### src/rtl/button_conditioner_pkg.sv
// Shared definitions for the push-button conditioner: button bit positions,
// repeat FSM state encoding and a small width helper.
package button_conditioner_pkg;

    localparam int NUM_BTN  = 5;

    // Bit positions inside the level/press vectors
    localparam int BTN_MID  = 0;
    localparam int BTN_L    = 1;
    localparam int BTN_R    = 2;
    localparam int BTN_UP   = 3;
    localparam int BTN_DOWN = 4;

    // Auto-repeat state encoding for the up/down buttons
    typedef enum logic [1:0] {
        RPT_IDLE   = 2'd0,
        RPT_DELAY  = 2'd1,
        RPT_REPEAT = 2'd2
    } rpt_state_e;

    // Larger of two integers, used to size a timer shared by two limits
    function automatic int max_int(input int a, input int b);
        return (a > b) ? a : b;
    endfunction

endpackage

### src/rtl/debounce_cell.sv
// One button lane: two-flop synchronizer, debounce counter, stable level
// and a one-cycle pulse on every debounced rising edge.
module debounce_cell #(
    parameter int DEBOUNCE_CYCLES = 1000000
) (
    input  logic clk,
    input  logic rst_n,
    input  logic raw,
    output logic level,
    output logic rise
);

    localparam int CNT_W = $clog2(DEBOUNCE_CYCLES);
    localparam logic [CNT_W-1:0] CNT_LAST = CNT_W'(DEBOUNCE_CYCLES - 1);

    logic             sync1_q;
    logic             sync2_q;
    logic             stable_q;
    logic             stable_d;
    logic [CNT_W-1:0] cnt_q;
    logic [CNT_W-1:0] cnt_d;
    logic             level_q;
    logic             rise_q;

    // Bring the asynchronous pin into the clk domain
    always_ff @(posedge clk or negedge rst_n) begin
        if (!rst_n) begin
            sync1_q <= 1'b0;
            sync2_q <= 1'b0;
        end else begin
            sync1_q <= raw;
            sync2_q <= sync1_q;
        end
    end

    // Flip the stable level only after the input has disagreed long enough;
    // any return to agreement restarts the count
    always_comb begin
        stable_d = stable_q;
        cnt_d    = '0;
        if (sync2_q != stable_q) begin
            if (cnt_q == CNT_LAST) begin
                stable_d = sync2_q;
            end else begin
                cnt_d = cnt_q + CNT_W'(1);
            end
        end
    end

    // Debounce state registers
    always_ff @(posedge clk or negedge rst_n) begin
        if (!rst_n) begin
            stable_q <= 1'b0;
            cnt_q    <= '0;
        end else begin
            stable_q <= stable_d;
            cnt_q    <= cnt_d;
        end
    end

    // Registered level copy; comparing against it yields the rise pulse
    always_ff @(posedge clk or negedge rst_n) begin
        if (!rst_n) begin
            level_q <= 1'b0;
            rise_q  <= 1'b0;
        end else begin
            level_q <= stable_q;
            rise_q  <= stable_q & ~level_q;
        end
    end

    assign level = level_q;
    assign rise  = rise_q;

endmodule

### src/rtl/button_conditioner.sv
// Turns the five raw board buttons into clean levels and press pulses,
// with auto-repeat on up/down and a long-hold event on mid.
module button_conditioner
    import button_conditioner_pkg::*;
#(
    parameter int DEBOUNCE_CYCLES = 1000000,
    parameter int REPEAT_DELAY    = 50000000,
    parameter int REPEAT_PERIOD   = 10000000,
    parameter int LONG_CYCLES     = 200000000
) (
    input  logic       clk,
    input  logic       rst_n,
    input  logic       button_mid,
    input  logic       button_l,
    input  logic       button_r,
    input  logic       button_up,
    input  logic       button_down,
    output logic [4:0] level,
    output logic [4:0] press,
    output logic       long_mid
);

    localparam int TIMER_W = $clog2(max_int(REPEAT_DELAY, REPEAT_PERIOD));
    localparam logic [TIMER_W-1:0] DELAY_LAST  = TIMER_W'(REPEAT_DELAY - 1);
    localparam logic [TIMER_W-1:0] PERIOD_LAST = TIMER_W'(REPEAT_PERIOD - 1);
    localparam int LONG_W = $clog2(LONG_CYCLES);
    localparam logic [LONG_W-1:0] LONG_LAST = LONG_W'(LONG_CYCLES - 1);
    localparam logic [LONG_W-1:0] LONG_ARM  = LONG_W'(LONG_CYCLES - 2);

    logic [NUM_BTN-1:0] raw_w;
    logic [NUM_BTN-1:0] level_w;
    logic [NUM_BTN-1:0] rise_w;
    logic [1:0]         rpt_pulse;
    logic               both_held;
    logic [LONG_W-1:0]  long_cnt_q;
    logic               long_q;

    assign raw_w[BTN_MID]  = button_mid;
    assign raw_w[BTN_L]    = button_l;
    assign raw_w[BTN_R]    = button_r;
    assign raw_w[BTN_UP]   = button_up;
    assign raw_w[BTN_DOWN] = button_down;

    genvar gi;
    generate
        for (gi = 0; gi < NUM_BTN; gi++) begin : g_cell
            debounce_cell #(
                .DEBOUNCE_CYCLES(DEBOUNCE_CYCLES)
            ) u_cell (
                .clk  (clk),
                .rst_n(rst_n),
                .raw  (raw_w[gi]),
                .level(level_w[gi]),
                .rise (rise_w[gi])
            );
        end
    endgenerate

    // Holding up and down together suppresses auto-repeat on both
    assign both_held = level_w[BTN_UP] & level_w[BTN_DOWN];

    // Lane 0 repeats up, lane 1 repeats down
    generate
        for (gi = 0; gi < 2; gi++) begin : g_rpt
            localparam int IDX = (gi == 0) ? BTN_UP : BTN_DOWN;

            rpt_state_e         state_q;
            rpt_state_e         state_d;
            logic [TIMER_W-1:0] timer_q;
            logic [TIMER_W-1:0] timer_d;
            logic               pulse_w;

            // Repeat state and timer registers
            always_ff @(posedge clk or negedge rst_n) begin
                if (!rst_n) begin
                    state_q <= RPT_IDLE;
                    timer_q <= '0;
                end else begin
                    state_q <= state_d;
                    timer_q <= timer_d;
                end
            end

            // Arm on a fresh press, wait out the delay, then pulse periodically;
            // release or a chord drops back to idle and needs a new press
            always_comb begin
                state_d = state_q;
                timer_d = timer_q;
                pulse_w = 1'b0;
                if (!level_w[IDX] || both_held) begin
                    state_d = RPT_IDLE;
                    timer_d = '0;
                end else begin
                    case (state_q)
                        RPT_IDLE: begin
                            if (rise_w[IDX]) begin
                                state_d = RPT_DELAY;
                                timer_d = '0;
                            end
                        end
                        RPT_DELAY: begin
                            if (timer_q == DELAY_LAST) begin
                                pulse_w = 1'b1;
                                timer_d = '0;
                                state_d = RPT_REPEAT;
                            end else begin
                                timer_d = timer_q + TIMER_W'(1);
                            end
                        end
                        RPT_REPEAT: begin
                            if (timer_q == PERIOD_LAST) begin
                                pulse_w = 1'b1;
                                timer_d = '0;
                            end else begin
                                timer_d = timer_q + TIMER_W'(1);
                            end
                        end
                        default: begin
                            state_d = RPT_IDLE;
                            timer_d = '0;
                        end
                    endcase
                end
            end

            assign rpt_pulse[gi] = pulse_w;
        end
    endgenerate

    // Long-hold counter on mid: one pulse on reaching the limit, then saturate
    always_ff @(posedge clk or negedge rst_n) begin
        if (!rst_n) begin
            long_cnt_q <= '0;
            long_q     <= 1'b0;
        end else if (!level_w[BTN_MID]) begin
            long_cnt_q <= '0;
            long_q     <= 1'b0;
        end else begin
            long_q <= (long_cnt_q == LONG_ARM);
            if (long_cnt_q != LONG_LAST) begin
                long_cnt_q <= long_cnt_q + LONG_W'(1);
            end
        end
    end

    // Merge repeat pulses into the up/down press bits
    always_comb begin
        press           = rise_w;
        press[BTN_UP]   = rise_w[BTN_UP] | rpt_pulse[0];
        press[BTN_DOWN] = rise_w[BTN_DOWN] | rpt_pulse[1];
    end

    assign level    = level_w;
    assign long_mid = long_q;

endmodule

### config.mk
export PLATFORM = asap7
export DESIGN_NAME = button_conditioner
export DESIGN_NICKNAME = d
export VERILOG_FILES = /design/src/rtl/button_conditioner_pkg.sv /design/src/rtl/debounce_cell.sv /design/src/rtl/button_conditioner.sv
export SDC_FILE = /design/constraint.sdc
export NUM_CORES = 1
export LEC_CHECK = 0
export ABC_AREA = 0
export BUFFER_PORTS_ARGS = -buffer_cell BUFx2_ASAP7_75t_R
export CAP_MARGIN = 10
export CORE_MARGIN = 1
export CORE_UTILIZATION = 45
export CORNER = TC
export DETAILED_ROUTE_END_ITERATION = 10
export SKIP_LAST_GASP = 1
export SYNTH_ARGS = -nofsm -noshare
export SYNTH_HDL_FRONTEND = slang
export SYNTH_SLANG_ARGS = --single-unit
### constraint.sdc
# times in ps, capacitances in fF
create_clock -name clk -period 530 [get_ports clk]
set_input_delay 26.5 -clock clk [delete_from_list [all_inputs] [get_ports clk]]
set_output_delay 26.5 -clock clk [all_outputs]
set_load 2 [all_outputs]
---- Word-level counts from Yosys, hierarchy flattened ----
Index checks and enable logic that the tools add are counted.
storage, ports and cells
  bits of input ports ..................... 7
  bits in registers ....................... 210
  logic and storage cells ................. 136
cells by class
  add/subtract/negate cells ............... 8
  multiplexer cells ....................... 39
  reductions and logical operators ........ 13
  equal/unequal tests ..................... 27
  bitwise operators ....................... 13
operators by type and width
  operator                                                                  number
  26-bit 2-to-1 mux                                                         8
  20-bit 2-to-1 mux                                                         10
  26-bit case mux with 3 select lines                                       2
  20-bit by 1-bit adder with 20-bit output (second input constant)          5
  20-bit == test (second input constant)                                    5
  28-bit 2-to-1 mux                                                         2
  26-bit by 1-bit adder with 26-bit output (second input constant)          2
  26-bit by 24-bit == test with 1-bit output (second input constant)        2
  26-bit == test (second input constant)                                    2
  28-bit by 1-bit adder with 28-bit output (second input constant)          1
  28-bit == test (second input constant)                                    1
  28-bit inequality test (second input constant)                            1
  2-bit 2-to-1 mux                                                          6
  2-bit case mux with 3 select lines                                        2
  2-bit AND reduction                                                       5
  1-bit 2-to-1 mux                                                          7
  1-bit bitwise AND                                                         6
  2-bit inequality test (second input constant)                             3
  3-bit by 2-bit inequality test with 1-bit output (second input constant)  2
  3-bit inequality test (second input constant)                             2
  3-bit AND reduction                                                       2
  1-bit inequality test                                                     5
  1-bit NOT                                                                 5
  2-bit by 1-bit == test with 1-bit output (second input constant)          2
  6 further kinds                                                           12

---- Longest topological paths before layout ----
  depth in word-level cells ............... 5
  gate-level depth with buffers ........... 8
  depth with buffers taken out ............ 6

---- By module ----
From an unflattened synthesis, not the netlist that was laid out.
second synthesis, totals
  cell total of the unflattened synthesis .. 1018
  area, all modules ....................... 157.070 um2
by module, submodules not included
  module              cells each  times used  area an instance (um2)
  debounce_cell       109         5           17.788
  button_conditioner  473         1           68.132

---- Worst setup path after synthesis ----
OpenSTA, ideal clock, no wires.
  path kind ............................... register -> register
  from .................................... register g_cell[1].u_cell.cnt_q[0]
  to ...................................... register g_cell[1].u_cell.cnt_q[19]
  buffers on the path ..................... 1
  setup time .............................. 18.6 ps
  stages on the path, launching flop included .. 8
  data arrival time ....................... 370.2 ps
  setup slack ............................. 141.2 ps
  cell sequence ........................... DFFASRHQNx1 OR5x1 OR5x1 BUFx3 OR5x1 OR4x1 XOR2x2 AND2x4
between the ends
  word-level cells in the longest chain between the ends .. 3
  elaborated cells on any way between the ends .. 4
  those cells by class .................... add/sub (1); eq/ne (1); mux (2)
ends and longest elaborated chain
  item                                                                        RTL line                                  source
  from (decl)                                                                 debounce_cell.sv:20                       logic [CNT_W-1:0] cnt_q;
  from (signal assigned)                                                      debounce_cell.sv:57                       cnt_q <= cnt_d;
  20-bit by 1-bit adder with 20-bit output or 20-bit == test (tied branches)  debounce_cell.sv:45, debounce_cell.sv:42
  20-bit 2-to-1 mux *                                                         debounce_cell.sv:42                       if (cnt_q == CNT_LAST) begin
  20-bit 2-to-1 mux *                                                         debounce_cell.sv:41                       if (sync2_q != stable_q) begin
  net g_cell[1].u_cell.cnt_d[19]                                              debounce_cell.sv:21                       logic [CNT_W-1:0] cnt_d;
Mark *: on every way through the listed nets, which the timed path passes. The rest lies on a longest branch.
A chain may end at the register's enable or synchronous reset.

---- Worst setup path after layout ----
  from .................................... register g_rpt[1].timer_q[0]
  to ...................................... output port press[4]
between the ends
  word-level cells in the longest chain between the ends .. 5
  elaborated cells on any way between the ends .. 7
  those cells by class .................... eq/ne (2); mux (4); bitwise (1)
ends and longest elaborated chain
  item                                                                          RTL line                                              source
  from (decl)                                                                   button_conditioner.sv:69                              logic [TIMER_W-1:0] timer_q;
  from (signal assigned)                                                        button_conditioner.sv:80                              timer_q <= timer_d;
  26-bit by 24-bit == test with 1-bit output or 26-bit == test (tied branches)  button_conditioner.sv:111, button_conditioner.sv:102
  1-bit 2-to-1 mux (on tied branches)                                           button_conditioner.sv:111, button_conditioner.sv:102
  1-bit case mux with 2 select lines *                                          button_conditioner.sv:94                              case (state_q)
  1-bit 2-to-1 mux *                                                            button_conditioner.sv:90                              if (!level_w[IDX] || both_held) begin
  1-bit bitwise OR *                                                            button_conditioner.sv:150                             press[BTN_DOWN] = rise_w[BTN_DOWN] | rpt_pulse[1];
  to (decl)                                                                     button_conditioner.sv:19                              output logic [4:0] press,
Every way passes the cells marked *; elsewhere a longest branch is shown, timed or not.

==> impl_metrics.py <==
metrics = {
    "timing": {
        "worst_slack_ps": 109,
        "maxSlewViolCount": 0,
        "finalCriticalPeriod_ps": 421,
        "fin_tns_setup_ps": 0,
        "fin_crit_sh": 0.795,
        "fmax_mhz": 2370,
        "rsz0062_at_grt": "false",
        "finClkSkew_ps": 8.27,
        "finalHoldViolCount": 0,
        "setup_viol": 0,
        "worst_slew_pin_slew_ps": 221,
        "slew_headroom": 0.308,
        "holdWs_ps": 15.1,
    },
    "flow_run": {
        "maxCapViolCount": 0,
    },
    "worst_setup_path": {
        "r2r_setup_slack_ps": 122,
        "crit_path_max_fanout": 7,
        "arrival_ps": 395,
        "rr_endpoint": "g_cell[1].u_cell.cnt_q[19]$_DFF_PN0_",
        "start_kind": "flip-flop",
        "path_class": "flip-flop to primary output",
        "r2r_cells": 6,
        "worst_r2r_startpoint": "g_cell[1].u_cell.cnt_q[0]$_DFF_PN0_",
        "critical_path_required_ps": 503,
        "cp-end-kind": "primary output",
    },
    "worst_hold_path": {
        "whs_path_depth": 6,
        "hold_class": "primary input to flip-flop",
        "hp-start": "button_l",
        "holdPathEnd": "g_cell[1].u_cell.sync1_q$_DFF_PN0_",
    },
    "synthesis": {
        "yosysUniqueCellTypes": 25,
        "synth_area_leaders": "DFFASRHQNx1, AND3x1, NAND2x1",
        "yosysTopAreaCell": "DFFASRHQNx1",
        "synth_area_sq_um": 148,
        "syn_area_per_cell_sq_um": 0.159,
        "synthCells": 931,
        "synth-seq-cells": 210,
        "yosysWarnings": 1,
        "seq_area_frac_synth": 0.539,
        "netlist.area_leader.share": 0.539,
    },
    "finish": {
        "final_cell_area_sq_um": 169,
        "fin_nets": 1200,
        "register_area_sq_um": 79.6,
        "drive_gt1_frac": 0.222,
        "multi_input_area_sq_um": 63.2,
        "syn2layout_area_growth_pct": 14.8,
        "fin_cells": 1341,
        "final_util": 0.527,
        "nFillCells": 1678,
        "mostFrequentLayoutCells": "DFFASRHQNx1, TIEHIx1, AND3x1, NAND2x1, INVx1",
        "antenna_cells": 0,
    },
    "cts": {
        "cts_tree": "built",
        "cts_buffer_depth": 3,
        "cts.sinks": 210,
        "cts_made_buffers": 27,
        "htreeDepth": 1,
        "clock_latency_ps": 99,
        "cts_root_buffer": "BUFx4",
        "path_clk_slew_ps": 15,
    },
    "placed_design": {
        "dp_slack_ps": 126,
        "place_area_sq_um": 160,
        "place_inst": 1264,
        "place.gp.congestion": 0.530,
        "port_buffers": 17,
        "dp_hpwl_um": 1480,
    },
    "routing": {
        "vias_per_cell": 6.85,
        "wl_um": 2290,
        "routed-via-count": 9187,
        "final_antenna_net_count": 0,
        "post_drt_wl_per_cell_um": 1.71,
        "first_pass_iters": 3,
        "drc": 0,
        "drt-initial-drc-count": 263,
    },
    "power": {
        "vdd_drop_max_mv": 1.50,
        "cellPowerDensity_mw_per_mm2": 4180,
        "p_leak_nw": 114,
        "power_mw": 0.708,
    },
    "die": {
        "ios": 18,
        "fp.dieArea_sq_um": 405,
        "initial_utilization": 0.459,
        "fp.dieW_um": 20.1,
        "die_h_um": 20.1,
        "core_sq_um": 321,
        "num_rows": 66,
    },
    "grt": {
        "grt_pass1_vias": 8525,
        "grt_use_total": 0.0692,
        "overflow": 0,
        "grt_max_degree": 106,
        "grt_first_pass_wirelength_um": 3900,
    },
    "status": {
        "outcome": "complete, no violations",
    },
}
-- state kept, by name, indices dropped and copies added (netlist names) --
name,cells
g_cell.u_cell.cnt_q,100
g_rpt.timer_q,52
long_cnt_q,28
g_cell.u_cell.level,5
g_cell.u_cell.rise,5
g_cell.u_cell.stable_q,5
g_cell.u_cell.sync1_q,5
g_cell.u_cell.sync2_q,5
g_rpt.state_q,4
long_mid,1
-- worst max-delay path by stage --
stage / from / endpoint / slack (ps) / cells after the start
2_1_floorplan: g_cell[1].u_cell.cnt_q[0]$_DFF_PN0_ / g_cell[1].u_cell.cnt_q[19]$_DFF_PN0_ / 141 / 7
3_3_place_gp: g_cell[1].u_cell.cnt_q[0]$_DFF_PN0_ / g_cell[1].u_cell.cnt_q[19]$_DFF_PN0_ / 131 / 6
3_5_place_dp: g_cell[1].u_cell.cnt_q[0]$_DFF_PN0_ / g_cell[1].u_cell.cnt_q[19]$_DFF_PN0_ / 126 / 6
4_1_cts: g_rpt[1].timer_q[0]$_DFFE_PN0P_ / press[4] / 103 / 6
5_1_grt: g_rpt[1].timer_q[0]$_DFFE_PN0P_ / press[4] / 90 / 6
6_report: g_rpt[1].timer_q[0]$_DFFE_PN0P_ / press[4] / 109 / 6
-- power breakdown --
group | switching [mW] | total [mW] | internal (mW)
logic | 0.0264 | 0.0372 | 0.0108
registers | 0.00429 | 0.271 | 0.267
clock network | 0.163 | 0.400 | 0.237
-- metal layers --
metal | part of all wire | wire, um | track usage | vias up
M6 | 0 | 0 | 0 | 0
M4 | 0.047 | 107 | 0.0168 | 49
M3 | 0.49 | 1130 | 0.138 | 236
M1 | - | - | - | 3544
M2 | 0.43 | 996 | 0.171 | 5358
M5 | 0.024 | 54 | 0.0127 | 0
M7 | 0 | 0 | 0 | -
-- timing repair --
action	CTS	global route
endpoints found under the setup margin	0	0
setup buffers	0	0
endpoints found under the hold margin	110	7
hold buffers	31	1
-- cell usage after synthesis, drive strengths merged --
master	count
XNOR2	15
OAI21	49
BUF	26
OR2	39
INV	66
OA21	6
AND4	17
OR4	43
AND5	9
AO21	5
OR3	65
NOR3	1
DFFASRHQN	210
AND3	125
AND2	61
NOR2	12
TIEHI	1
NAND2	95
OA211	12
XOR2	40
OR5	29
AOI21	3
AOI211	2
-- layout make-up --
cell class	instances	area share
clock buffer	45	0.0398
tie	210	0.0542
multi-input combinational	628	0.373
sequential	210	0.470
inverter	66	0.0170
timing repair buffer	50	0.0233
tap	132	0.0227
-- kinds of logic (layout without fill, tap and decap cells) --
family,Yosys count,after routing,synth area share
xor gates and xnor gates,55,55,0.0597
buffers and inverters,92,161,0.0325
and+or+nand+nor,496,496,0.308
DFF,210,210,0.539
AOI/OAI and AO/OA,77,77,0.0600
other,1,210,0.000296
-- critical path, cell delays in order (launching register included) --
cell,delay [ps]
DFFASRHQNx1,72
OR5x1,72
INVx1,15
AND5x1,51
AND5x1,47
OR3x1,18
BUFx2,20
(Power assumes the default switching activity.)
